**src/rtl/tl_pkg.sv**
```systemverilog
// Shared definitions for the traffic light controller: phase codes,
// lamp encodings, countdown width and the lamp decode helper.
package tl_pkg;

  localparam int CNT_W = 6;

  localparam logic [CNT_W-1:0] CNT_ZERO = 6'd0;
  localparam logic [CNT_W-1:0] CNT_ONE  = 6'd1;

  // Phase codes; also driven out on the phase port.
  typedef enum logic [2:0] {
    NS_G  = 3'd0,
    NS_Y  = 3'd1,
    AR1   = 3'd2,
    EW_G  = 3'd3,
    EW_Y  = 3'd4,
    AR2   = 3'd5,
    FLASH = 3'd6
  } state_e;

  // Lamp encodings, {red,yellow,green}.
  localparam logic [2:0] RED = 3'b100;
  localparam logic [2:0] YEL = 3'b010;
  localparam logic [2:0] GRN = 3'b001;
  localparam logic [2:0] OFF = 3'b000;

  typedef struct packed {
    logic [2:0] ns;
    logic [2:0] ew;
  } lights_t;

  // Lamp pattern for a phase; flash_on selects yellow vs dark in FLASH.
  function automatic lights_t decode_lights(input state_e st, input logic flash_on);
    lights_t l;
    l.ns = RED;
    l.ew = RED;
    case (st)
      NS_G:  l.ns = GRN;
      NS_Y:  l.ns = YEL;
      EW_G:  l.ew = GRN;
      EW_Y:  l.ew = YEL;
      FLASH: begin
        l.ns = flash_on ? YEL : OFF;
        l.ew = flash_on ? YEL : OFF;
      end
      default: begin
        l.ns = RED;
        l.ew = RED;
      end
    endcase
    return l;
  endfunction

endpackage

```
**src/rtl/traffic_ctrl_if.sv**
```systemverilog
// Request inputs and display/lamp outputs of the traffic light controller.
interface traffic_ctrl_if;
  import tl_pkg::*;

  logic             tick;
  logic             night;
  logic             ped_req;
  logic [2:0]       ns_light;
  logic [2:0]       ew_light;
  logic [CNT_W-1:0] count;
  logic [2:0]       phase;

  // Environment side: drives requests, observes lamps.
  modport master (
    output tick, night, ped_req,
    input  ns_light, ew_light, count, phase
  );

  // Controller side.
  modport slave (
    input  tick, night, ped_req,
    output ns_light, ew_light, count, phase
  );
endinterface

```
**src/rtl/tl_down_counter.sv**
```systemverilog
// Phase countdown: loadable, decrements on tick, saturates at zero.
module tl_down_counter
  import tl_pkg::*;
#(
  parameter logic [CNT_W-1:0] RST_VAL = 6'd0
) (
  input  logic             clk,
  input  logic             rst,
  input  logic             load,
  input  logic [CNT_W-1:0] load_val,
  input  logic             dec,
  output logic [CNT_W-1:0] count,
  output logic             zero
);

  logic [CNT_W-1:0] count_d;
  logic [CNT_W-1:0] count_q;

  // Next count: load has priority, then a non-wrapping decrement.
  always_comb begin
    count_d = count_q;
    if (load) begin
      count_d = load_val;
    end else if (dec && (count_q != CNT_ZERO)) begin
      count_d = count_q - CNT_ONE;
    end else begin
      count_d = count_q;
    end
  end

  // Count register, asynchronously forced to the reset phase length.
  always_ff @(posedge clk or negedge rst) begin
    if (!rst) begin
      count_q <= RST_VAL;
    end else begin
      count_q <= count_d;
    end
  end

  assign count = count_q;
  assign zero  = (count_q == CNT_ZERO);

endmodule

```
**src/rtl/traffic_ctrl.sv**
```systemverilog
// Two-way intersection controller with pedestrian shortening of greens
// and a night flashing-yellow mode. All parameters must lie in 1..63.
module traffic_ctrl
  import tl_pkg::*;
#(
  parameter int T_NS_GREEN = 40,
  parameter int T_EW_GREEN = 25,
  parameter int T_YELLOW   = 5,
  parameter int T_ALLRED   = 2,
  parameter int T_PED      = 5
) (
  input  logic          clk,
  input  logic          rst,
  traffic_ctrl_if.slave bus
);

  localparam logic [CNT_W-1:0] LD_NS  = CNT_W'(T_NS_GREEN - 1);
  localparam logic [CNT_W-1:0] LD_EW  = CNT_W'(T_EW_GREEN - 1);
  localparam logic [CNT_W-1:0] LD_YEL = CNT_W'(T_YELLOW - 1);
  localparam logic [CNT_W-1:0] LD_AR  = CNT_W'(T_ALLRED - 1);
  localparam logic [CNT_W-1:0] LD_PED = CNT_W'(T_PED - 1);

  state_e           state_d, state_q;
  logic             pend_d, pend_q;
  logic             flash_d, flash_q;
  logic             ld_s;
  logic [CNT_W-1:0] ld_val_s;
  logic             dec_s;
  logic [CNT_W-1:0] cnt_s;
  logic             cnt_zero_s;
  logic             green_s;
  lights_t          lights_s;

  // Successor in the normal rotation.
  function automatic state_e next_phase(input state_e st);
    case (st)
      NS_G:    return NS_Y;
      NS_Y:    return AR1;
      AR1:     return EW_G;
      EW_G:    return EW_Y;
      EW_Y:    return AR2;
      AR2:     return NS_G;
      default: return AR2;
    endcase
  endfunction

  // Countdown value loaded on entry to a phase (its length minus one).
  function automatic logic [CNT_W-1:0] phase_load(input state_e st);
    case (st)
      NS_G:       return LD_NS;
      EW_G:       return LD_EW;
      NS_Y, EW_Y: return LD_YEL;
      AR1, AR2:   return LD_AR;
      default:    return CNT_ZERO;
    endcase
  endfunction

  tl_down_counter #(
    .RST_VAL (LD_AR)
  ) u_cnt (
    .clk      (clk),
    .rst      (rst),
    .load     (ld_s),
    .load_val (ld_val_s),
    .dec      (dec_s),
    .count    (cnt_s),
    .zero     (cnt_zero_s)
  );

  assign green_s = (state_q == NS_G) || (state_q == EW_G);

  // Next state, pending flag and counter control; night beats everything.
  always_comb begin
    state_d  = state_q;
    pend_d   = pend_q | bus.ped_req;
    flash_d  = flash_q;
    ld_s     = 1'b0;
    ld_val_s = CNT_ZERO;
    dec_s    = 1'b0;
    if (bus.tick) begin
      if (state_q == FLASH) begin
        if (bus.night) begin
          flash_d = ~flash_q;
        end else begin
          state_d  = AR2;
          ld_s     = 1'b1;
          ld_val_s = LD_AR;
          flash_d  = 1'b0;
          pend_d   = 1'b0;
        end
      end else if (bus.night) begin
        state_d  = FLASH;
        ld_s     = 1'b1;
        ld_val_s = CNT_ZERO;
        flash_d  = 1'b0;
        pend_d   = 1'b0;
      end else if (cnt_zero_s) begin
        state_d  = next_phase(state_q);
        ld_s     = 1'b1;
        ld_val_s = phase_load(next_phase(state_q));
        if ((next_phase(state_q) == AR1) || (next_phase(state_q) == AR2)) begin
          pend_d = 1'b0;
        end else begin
          pend_d = pend_q | bus.ped_req;
        end
      end else if (green_s && pend_d && (cnt_s > LD_PED)) begin
        ld_s     = 1'b1;
        ld_val_s = LD_PED;
        pend_d   = 1'b0;
      end else begin
        dec_s = 1'b1;
      end
    end else begin
      state_d = state_q;
    end
  end

  // Controller registers; reset parks the junction in all-red.
  always_ff @(posedge clk or negedge rst) begin
    if (!rst) begin
      state_q <= AR2;
      pend_q  <= 1'b0;
      flash_q <= 1'b0;
    end else begin
      state_q <= state_d;
      pend_q  <= pend_d;
      flash_q <= flash_d;
    end
  end

  assign lights_s     = decode_lights(state_q, flash_q);
  assign bus.ns_light = lights_s.ns;
  assign bus.ew_light = lights_s.ew;
  assign bus.count    = cnt_s;
  assign bus.phase    = state_q;

endmodule

```
**src/flat_wrapper.sv**
```systemverilog
// flat-port wrapper written by rule: the top's interface ports become plain ports
module traffic_ctrl_flat import tl_pkg::*;
#(
  parameter int T_NS_GREEN = 40,
  parameter int T_EW_GREEN = 25,
  parameter int T_YELLOW   = 5,
  parameter int T_ALLRED   = 2,
  parameter int T_PED      = 5
)
  (clk, rst, bus_tick, bus_night, bus_ped_req, bus_ns_light, bus_ew_light, bus_count, bus_phase);
  traffic_ctrl_if bus_i ();
  input  logic clk;
  input  logic rst;
  input wire logic [$bits(bus_i.tick)-1:0] bus_tick;
  input wire logic [$bits(bus_i.night)-1:0] bus_night;
  input wire logic [$bits(bus_i.ped_req)-1:0] bus_ped_req;
  output wire logic [$bits(bus_i.ns_light)-1:0] bus_ns_light;
  output wire logic [$bits(bus_i.ew_light)-1:0] bus_ew_light;
  output wire logic [$bits(bus_i.count)-1:0] bus_count;
  output wire logic [$bits(bus_i.phase)-1:0] bus_phase;
  assign bus_i.tick = bus_tick;
  assign bus_i.night = bus_night;
  assign bus_i.ped_req = bus_ped_req;
  assign bus_ns_light = bus_i.ns_light;
  assign bus_ew_light = bus_i.ew_light;
  assign bus_count = bus_i.count;
  assign bus_phase = bus_i.phase;
  traffic_ctrl #(.T_NS_GREEN(T_NS_GREEN), .T_EW_GREEN(T_EW_GREEN), .T_YELLOW(T_YELLOW), .T_ALLRED(T_ALLRED), .T_PED(T_PED)) u_core (.clk(clk), .rst(rst), .bus(bus_i));
endmodule
```
**config.mk**
```make
export PLATFORM = ihp-sg13g2
export DESIGN_NAME = traffic_ctrl_flat
export DESIGN_NICKNAME = d
export VERILOG_FILES = /design/src/rtl/tl_pkg.sv /design/src/rtl/traffic_ctrl_if.sv /design/src/rtl/tl_down_counter.sv /design/src/rtl/traffic_ctrl.sv /design/src/flat_wrapper.sv
export SDC_FILE = /design/constraint.sdc
export NUM_CORES = 1
export LEC_CHECK = 0
export BUFFER_PORTS_ARGS = -buffer_cell sg13g2_buf_2
export CORE_MARGIN = 24
export CORE_UTILIZATION = 35
export DETAILED_ROUTE_END_ITERATION = 6
export PLACE_DENSITY = 0.66
export SETUP_SLACK_MARGIN = 0.02
export SKIP_CTS_REPAIR_TIMING = 1
export SYNTH_ARGS = -nofsm -noshare
export SYNTH_HDL_FRONTEND = slang
export SYNTH_SLANG_ARGS = --single-unit
export TNS_END_PERCENT = 10
```
**constraint.sdc**
```tcl
create_clock -name clk -period 3.3 [get_ports clk]
set_input_delay 0.66 -clock clk [delete_from_list [all_inputs] [get_ports clk]]
set_output_delay 0.66 -clock clk [all_outputs]
set_load 0.01 [all_outputs]
```
==> metrics.cfg, run 1 <==
[detailed_routing]
drtPass1Iterations=4
num_vias=827
ant_nets=0
drc=0
drt_iter0_drc=54
drt-vias-per-instance=6.17
drt_wl_total_um=3010
drt-wirelength-per-cell_um=22.5

[critical_path]
critPathKind=register to primary output
cp_data_arrival_time_ns=1.05
cp-end-kind=primary output
crit_path_start_kind=register
worst-path-max-fanout=6
r2r_cells=6
cp.required_ns=2.64

[pwr]
p_leak_nw=145
peakVddDrop_mv=1.72
powerDensity_nw_per_um2=344

[global_routing]
antenna_found_initial=0
top_usage_layer=Metal2
grt_pass1_wl_um=4950
grt_use_metal3_pct=4.87
grt_max_degree=9
use_metal4_pct=0
grt_pass1_vias=829
grt_usage_pct=3.41
grt-ovfl-total=0
metal2_usage_pct=9.29

[timing]
fin_skew_ns=0.00595
drv_fanout=0
worstMarginPinSlew_ns=0.429
fin_crit_ns=1.71
max_freq_ghz=0.586
drv_slew=0
timing.final.crit_share_pct=51.7
holdWs_ns=0.317
finalHoldViolCount=0
rsz0062_at_grt=no
slew_headroom_pct=82.9
tns_ns=0
setup_viol=0

[synth]
yosysTopAreaCellShare_pct=36.2
syn_area_per_cell_sq_um=13.5
synthDistinctLibCells=26
synth_cells=110
synth_warnings=1
ys_top_cells_by_area=dfrbpq_1 (36%), a21oi_1 (9.1%), nor2_1 (6.3%)
synth_top_area_cell=dfrbpq_1
ys_ff_latch=11
yosysSeqAreaShare_pct=36.2
syn_area_sq_um=1490
syn-num-nets=115

[die]
die_area_sq_um=12800
core_sq_um=3920
initial_core_util_pct=38.0
die_width_um=113
nWellTaps=0
rows=16
io_pins=20
die_y_um=113

[clock_tree]
numCtsBuffers=3
cts_tree=done
path_clk_slew_ns=0.08
clkSinkCount=11
clockRootBuffer=buf_2
cts_buffer_depth=2
htreeDepth=1
clock_latency_ns=0.17

[status]
status=completed

[layout]
drive_gt1_share_pct=18.7
final_cell_mix=buf_2 (22), a21oi_1 (15), nor2_1 (13)
postLayoutCellArea_sq_um=1660
diodes=0
fin_nets=140
layout_commonest_cell=buf_2
area_delta_synth_final_pct=11.6
fin_cells=134

[placed_design]
gp_congestion=0.482
port_buffers=19
place_area_sq_um=1630
dpl.cell_count=130
hpwl_um=2460

[hold_path]
hold_depth=2
holdCritPathClass=register to register

[flow_run]
cap_viol_max_count=0

-- layout make-up --
class	count	area (sq um)
inverters	7	39.9
clock buffers	3	27.2
multi-input cells	86	827
clock inverters	1	5.44
fillers	261	2260
repair buffers	26	223
flip-flops and latches	11	539
-- metal layers --
layer	wire length, um	vias up
Metal5	0	-
Metal4	130	0
Metal3	1170	21
Metal2	1700	364
Metal1	-	442
-- stage by stage --
stage | worst slack, ns | utilization, % | power (mW)
final | 1.59 | 42.4 | 0.571
after global routing | 1.45 | 42.4 | 0.616
after CTS | 1.59 | 42.4 | 0.575
after detailed placement | 1.58 | 41.6 | 0.528
after global placement | 1.62 | 41.6 | 0.526
after floorplan | 1.92 | - | 0.450
-- cell usage after synthesis --
master	count
xnor2_1	2
and2_1	2
buf_4	1
nor4_1	1
o21ai_1	10
nor4_2	1
buf_8	2
nand2b_2	1
nand2_1	10
nor2_1	13
inv_2	1
a21oi_1	15
nand3_1	2
inv_1	6
and3_1	1
or4_1	1
a22oi_1	2
nor2b_1	3
buf_1	3
nand3b_1	1
a221oi_1	3
dfrbpq_1	11
or3_1	1
nand2b_1	1
a21o_1	6
nor3_1	10
-- critical path, cell delays in order, from the launching register on --
cell and delay, ns:
dfrbpq_1 0.25, buf_1 0.15, nand2_1 0.13, nor2_1 0.13, a22oi_1 0.09, inv_1 0.04, buf_2 0.08
-- power by group --
group | internal (mW) | total, mW | switching (mW)
sequential | 0.248 | 0.282 | 0.0346
clock | 0.0192 | 0.0504 | 0.0310
combinational | 0.100 | 0.238 | 0.138
-- final timing paths --
path                       slack [ns]                   from                     to
max                              1.59    u_core.bus.phase[1]        bus_ns_light[1]
min                              0.32  u_core.u_cnt.count[5]  u_core.u_cnt.count[5]
max reg2reg                      1.87    u_core.bus.phase[0]  u_core.u_cnt.count[0]
min reg2reg                      0.32  u_core.u_cnt.count[5]  u_core.u_cnt.count[5]
max in group asynchronous        2.35                    rst  u_core.u_cnt.count[0]
min in group asynchronous        0.71                    rst    u_core.bus.phase[0]
-- flip-flops by register name, indices dropped and copies added (netlist names) --
register / cells
u_core.pend_q: 1
u_core.u_cnt.count: 6
u_core.bus.phase: 3
u_core.flash_q: 1
-- cell families (layout without fill, tap and decap cells) --
kind of cell | after synthesis | count (layout) | share of synthesized area [%]
AOI/OAI and AO/OA | 36 | 36 | 24.7
DFF | 11 | 11 | 36.2
and+or+nand+nor | 48 | 48 | 28.9
xor gates and xnor gates | 2 | 2 | 1.95
buffers and inverters | 13 | 37 | 8.28
(Power assumes the default switching activity.)
==> run 2: changes to the inputs <==
Clock period 3.3 ns to 1.6 ns, I/O delays scaled along.
==> run 2 against run 1 <==
Against the previous run: core utilization down 0.19 points; hold slack lost 0.0052 ns; clock power rose by 110%; global-route usage grew 0.098 points; critical path type unchanged.
==> metrics.cfg, run 2 (synthesis gave the netlist of run 1 again) <==
[layout]
diodes=0  ; unchanged
drive_gt1_share_pct=18.8  ; +0.14 points
final_cell_mix=buf_2 (22), a21oi_1 (15), nor2_1 (13)
largest_reg_flops=6  ; unchanged
area_delta_synth_final_pct=11.1
fin_nets=139  ; -0.71%
layout_commonest_cell=buf_2
utilization_pct=42.2  ; -0.19 points

[placed_design]
hpwl_um=2480  ; +1.2%
port_buffers=19  ; unchanged
gp_congestion=0.481  ; about the same

[detailed_routing]
ant_nets=0  ; unchanged
drt_wl_total_um=3090  ; +2.7%
wl_metal2_um=1750  ; +2.4%
drt-vias-per-instance=6.41  ; +3.8%
drt-wirelength-per-cell_um=23.2  ; +3.4%
drtPass1Iterations=4  ; unchanged
num_vias=852  ; +3.0%
drt_iter0_drc=82  ; +52%
wl_metal3_um=1250  ; +6.1%
drc=0  ; unchanged
metal4_length_um=97  ; -25%

[clock_tree]
cts_buffer_depth=2  ; unchanged
cts_tree=done
clkSinkCount=11  ; unchanged
htreeDepth=1  ; unchanged
numCtsBuffers=3  ; unchanged
clock_latency_ns=0.17  ; about the same
clockRootBuffer=buf_2
path_clk_slew_ns=0.07  ; about the same

[critical_path]
worstSetupEndpoint=bus_ns_light[1]
crit_path_start_kind=register
slowest_delay_ns=0.27  ; +0.02 ns
r2r_slack_ns=0.22  ; -1.65 ns
startpoint=u_core.bus.phase[0]
reg2reg_to=u_core.u_cnt.count[0]
crit_chain=buf_1 > nand2_1 > nor2_1 > a22oi_1 > inv_1 > buf_2
cp-end-kind=primary output
worst-path-max-fanout=6  ; unchanged
r2r_cells=5  ; -1
r2r-start=u_core.u_cnt.count[3]
cp_data_arrival_time_ns=1.06  ; about the same
cp.required_ns=1.28  ; -1.36 ns
worst_path_max_delay_cell=dfrbpq_1
critPathKind=register to primary output

[pwr]
peakVddDrop_mv=3.86  ; +130%
p_leak_nw=144  ; -0.89%
powerDensity_nw_per_um2=712  ; +110%

[timing]
timing.final.crit_share_pct=86.2
slew_headroom_pct=82.5  ; -0.38 points
setup_viol=0  ; unchanged
worstMarginPinSlew_ns=0.438  ; +0.00963 ns
holdWs_ns=0.312  ; -0.00521 ns
finalHoldViolCount=0  ; unchanged
drv_slew=0  ; unchanged
max_freq_ghz=0.725
drv_fanout=0  ; unchanged
rsz0062_at_grt=no
fin_skew_ns=0.00278  ; -0.00317 ns
tns_ns=0  ; unchanged
fin_crit_ns=1.38

[global_routing]
grt-ovfl-total=0  ; unchanged
grt_pass1_wl_um=5040  ; +1.9%
antenna_found_initial=0  ; unchanged
grt_max_degree=9  ; unchanged
grt_usage_pct=3.50  ; +0.098 points
grt_pass1_vias=824  ; -0.60%

[die]
initial_core_util_pct=38.0  ; unchanged
die_width_um=113  ; unchanged
core_sq_um=3920  ; unchanged
die_y_um=113  ; unchanged
nWellTaps=0  ; unchanged
io_pins=20  ; unchanged
rows=16  ; unchanged
die_area_sq_um=12800  ; unchanged

[hold_path]
hold_depth=1  ; -1
holdCritPathClass=register to register

[status]
status=completed

[flow_run]
cap_viol_max_count=0  ; unchanged

run 2: cell types whose count changed in the layout (fill, tap and decap cells not counted), sizes merged:
cell / delta
buf: -1
run 2: worst min-delay path by stage:
stage | from | to | slack, ns
final | u_core.flash_q | u_core.flash_q | 0.31
after detailed placement | u_core.flash_q | u_core.flash_q | 0.30
after global routing | u_core.flash_q | u_core.flash_q | 0.34
after floorplan | u_core.flash_q | u_core.flash_q | 0.27
after CTS | u_core.flash_q | u_core.flash_q | 0.32
after global placement | u_core.flash_q | u_core.flash_q | 0.30
run 2: metrics by stage:
stage | std cells | setup slack, ns | power (mW) | instance area (sq um)
finish | 133 | 0.220 | 1.18 | 1650
global route | 133 | 0.100 | 1.27 | 1650
CTS | 133 | 0.209 | 1.19 | 1650
detailed placement | 129 | 0.225 | 1.09 | 1620
global placement | 129 | 0.266 | 1.08 | 1620
floorplan | 110 | 0.505 | 0.929 | 1490
run 2: area by class of cell:
type	instances	area, sq um
multi-input combinational	86	827
clock buffer	3	27.2
clock inverter	1	5.44
timing repair buffer	25	216
inverter	7	39.9
sequential	11	539
fill	270	2260
run 2: power by group:
part / switching, mW / internal [mW] / total [mW]
registers: 0.0808 / 0.512 / 0.592
clock network: 0.0645 / 0.0396 / 0.104
logic: 0.278 / 0.204 / 0.482
run 2: routing by layer:
layer | GRT usage [%] | part of all wire (%) | vias up
Metal4 | 0 | 3.1 | 0
Metal5 | 0 | 0 | -
Metal2 | 9.63 | 56 | 383
Metal3 | 4.96 | 40 | 26
Metal1 | - | - | 443
run 2: critical path, delay by kind of cell (launching register included):
kind | cells | cell delay (ns)
flip-flops | 1 | 0.27
buffers and inverters | 3 | 0.28
AND/OR/NAND/NOR | 2 | 0.25
AO/OA/AOI/OAI | 1 | 0.09
==> run 3: changes to the inputs <==
Settings changed: CORE_UTILIZATION 35 to 30, CTS_CLUSTER_SIZE set to 5, PLACE_DENSITY 0.66 to 0.59, SYNTH_HIERARCHICAL set to 1.
==> run 3 against run 2 <==
Against the previous run: sequential share of layout area decreased by 2.3 points; first-iteration DRC count grew 33%; via count grew 5.5%; wire length up 15%; combinational power grew 40%.
==> metrics.cfg, run 3 <==
[status]
status=completed

[clock_tree]
cts_buffer_depth=2  ; unchanged
clockRootBuffer=buf_4
clkSinkCount=11  ; unchanged
htreeDepth=1  ; unchanged
cts_tree=done
clock_latency_ns=0.17  ; about the same
path_clk_slew_ns=0.05  ; -0.02 ns
numCtsBuffers=3  ; unchanged

[critical_path]
crit_path_start_kind=register
cp_data_arrival_time_ns=1.52  ; +0.46 ns
crit_chain=inv_1 > o21ai_1 > a221oi_1 > or4_1 > nor2_1 > nor2b_1 > nand3b_1 > buf_1 > nand2_1 > a22oi_1
critPathKind=register to register
worst_path_max_delay_cell=dfrbpq_1
worst-path-max-fanout=6  ; unchanged
cp.required_ns=1.65  ; +0.37 ns
cp-end-kind=register
slowest_delay_ns=0.24  ; -0.03 ns

[detailed_routing]
drt-wirelength-per-cell_um=24.2  ; +4.3%
ant_nets=0  ; unchanged
drt_wl_total_um=3540  ; +15%
drtPass1Iterations=4  ; unchanged
drt_iter0_drc=109  ; +33%
drc=0  ; unchanged
drt-vias-per-instance=6.16  ; -3.9%
num_vias=899  ; +5.5%

[die]
core_sq_um=4830  ; +23%
initial_core_util_pct=31.7  ; -6.3 points
io_pins=20  ; unchanged
nWellTaps=0  ; unchanged
rows=18  ; +2
die_y_um=119  ; +5.5%
die_area_sq_um=14300  ; +11%
die_width_um=119  ; +5.5%

[layout]
drive_gt1_share_pct=19.2  ; +0.38 points
n_fill_cell=345  ; +28%
fin_nets=152  ; +9.4%
fin_cells=146  ; +9.8%
layout_commonest_cell=buf_2
multi_input_area_sq_um=867  ; +4.8%
largest_reg_flops=6  ; unchanged
diodes=0  ; unchanged
regArea_sq_um=539  ; unchanged
area_delta_synth_final_pct=16.2
final_cell_mix=buf_2 (19), o21ai_1 (16), buf_1 (15)

[synth]
syn-num-nets=119  ; +3.5%
yosysSeqAreaShare_pct=35.2  ; -1.0 points
syn_area_sq_um=1530  ; +2.9%
synth_commonest_cells=o21ai_1 (16), nand2_1 (14), dfrbpq_1 (11)
ys_top_cells_by_area=dfrbpq_1 (35%), o21ai_1 (9.5%), nand2_1 (6.6%)
syn_area_per_cell_sq_um=13.4  ; -0.69%
ys_ff_latch=11  ; unchanged
synthDistinctLibCells=27  ; +3.8%
synth_warnings=5  ; +4
synthFlopType=dfrbpq_1
synth_cells=114  ; +3.6%
yosysTopAreaCellShare_pct=35.2  ; -1.0 points
yosysMostFrequentCell=o21ai_1
synth_top_area_cell=dfrbpq_1

[global_routing]
grt_pass1_vias=897  ; +8.9%
grt_max_degree=9  ; unchanged
grt-ovfl-total=0  ; unchanged
grt_pass1_wl_um=5540  ; +9.8%
grt_usage_pct=3.55  ; +0.045 points
antenna_found_initial=0  ; unchanged

[hold_path]
holdCritPathClass=input pin to async pin

[timing]
finalHoldViolCount=0  ; unchanged
rsz0062_at_grt=no
fin_crit_ns=1.46  ; +0.0828 ns
worstMarginPinSlew_ns=0.239  ; -0.199 ns
drv_fanout=0  ; unchanged
holdWs_ns=0.342  ; +0.0302 ns
setup_ws_ns=0.138  ; -0.0828 ns
slew_headroom_pct=90.5  ; +8.0 points
setup_viol=0  ; unchanged
timing.final.crit_share_pct=91.4  ; +5.2 points
max_freq_ghz=0.684  ; -5.7%
fin_skew_ns=0.00436  ; +0.00158 ns
drv_slew=0  ; unchanged
tns_ns=0  ; unchanged

[pwr]
peakVddDrop_mv=4.36  ; +13%
p_leak_nw=193  ; +34%
powerDensity_nw_per_um2=773  ; +8.5%
total_power_mw=1.38  ; +17%

[placed_design]
gp_congestion=0.516  ; +7.2%
dpl.cell_count=140  ; +8.5%
pre_cts_ws_ns=0.110  ; -0.115 ns
port_buffers=19  ; unchanged
hpwl_um=2900  ; +17%

[flow_run]
cap_viol_max_count=0  ; unchanged

run 3: critical path: cells and delay by family (launching register included):
family	cells	cell delay, ns
DFF	1	0.24
buffers and inverters	2	0.18
and+or+nand+nor	5	0.67
AOI/OAI and AO/OA	3	0.26
run 3: routing by layer:
layer,track usage (%),wire length [um],vias to the layer above
Metal3,5.98,1680,16
Metal1,-,-,472
Metal2,8.50,1790,411
Metal5,0,0,-
Metal4,0,60,0
run 3: stage by stage:
stage | utilization, % | area [sq um]
2_1_floorplan | - | 1530
3_3_place_gp | 35.4 | 1710
3_5_place_dp | 35.4 | 1710
4_1_cts | 36.4 | 1760
5_1_grt | 36.9 | 1780
6_report | 36.9 | 1780
run 3: final timing paths:
kind | start | slack (ns) | cells after the start | to
worst max-delay path | u_core/u_cnt/count[0] | 0.14 | 10 | u_core/u_cnt/count[4]
worst min-delay path | rst | 0.34 | 1 | u_core/flash_q
worst max register to register | u_core/u_cnt/count[0] | 0.14 | 10 | u_core/u_cnt/count[4]
worst min register to register | u_core/pend_q | 0.34 | 2 | u_core/pend_q
max in group asynchronous | rst | 0.95 | 2 | u_core/u_cnt/count[1]
min in group clk | u_core/pend_q | 0.34 | 2 | u_core/pend_q
run 3: where the power goes:
part	switching, mW	internal, mW	total [mW]
combinational	0.378	0.298	0.676
clock	0.0639	0.0709	0.135
sequential	0.0678	0.499	0.566
run 3: layout make-up:
| type | instances | area share [%] |
|---|---|---|
| Inverter | 8 | 2.55 |
| Clock buffer | 3 | 2.44 |
| Clock inverter | 1 | 0.305 |
| Multi-Input combinational cell | 89 | 48.7 |
| Timing Repair Buffer | 34 | 15.8 |
| Sequential cell | 11 | 30.2 |
run 3: cell families (layout without fill, tap and decap cells):
| logic type | Yosys count | in the layout | share of synthesized area [%] |
|---|---|---|---|
| xor gates and xnor gates | 1 | 1 | 0.947 |
| and+or+nand+nor | 56 | 56 | 33.7 |
| buffers and inverters | 14 | 46 | 8.76 |
| DFF | 11 | 11 | 35.2 |
| muxes | 2 | 2 | 2.37 |
| AOI/OAI and AO/OA | 30 | 30 | 19.0 |
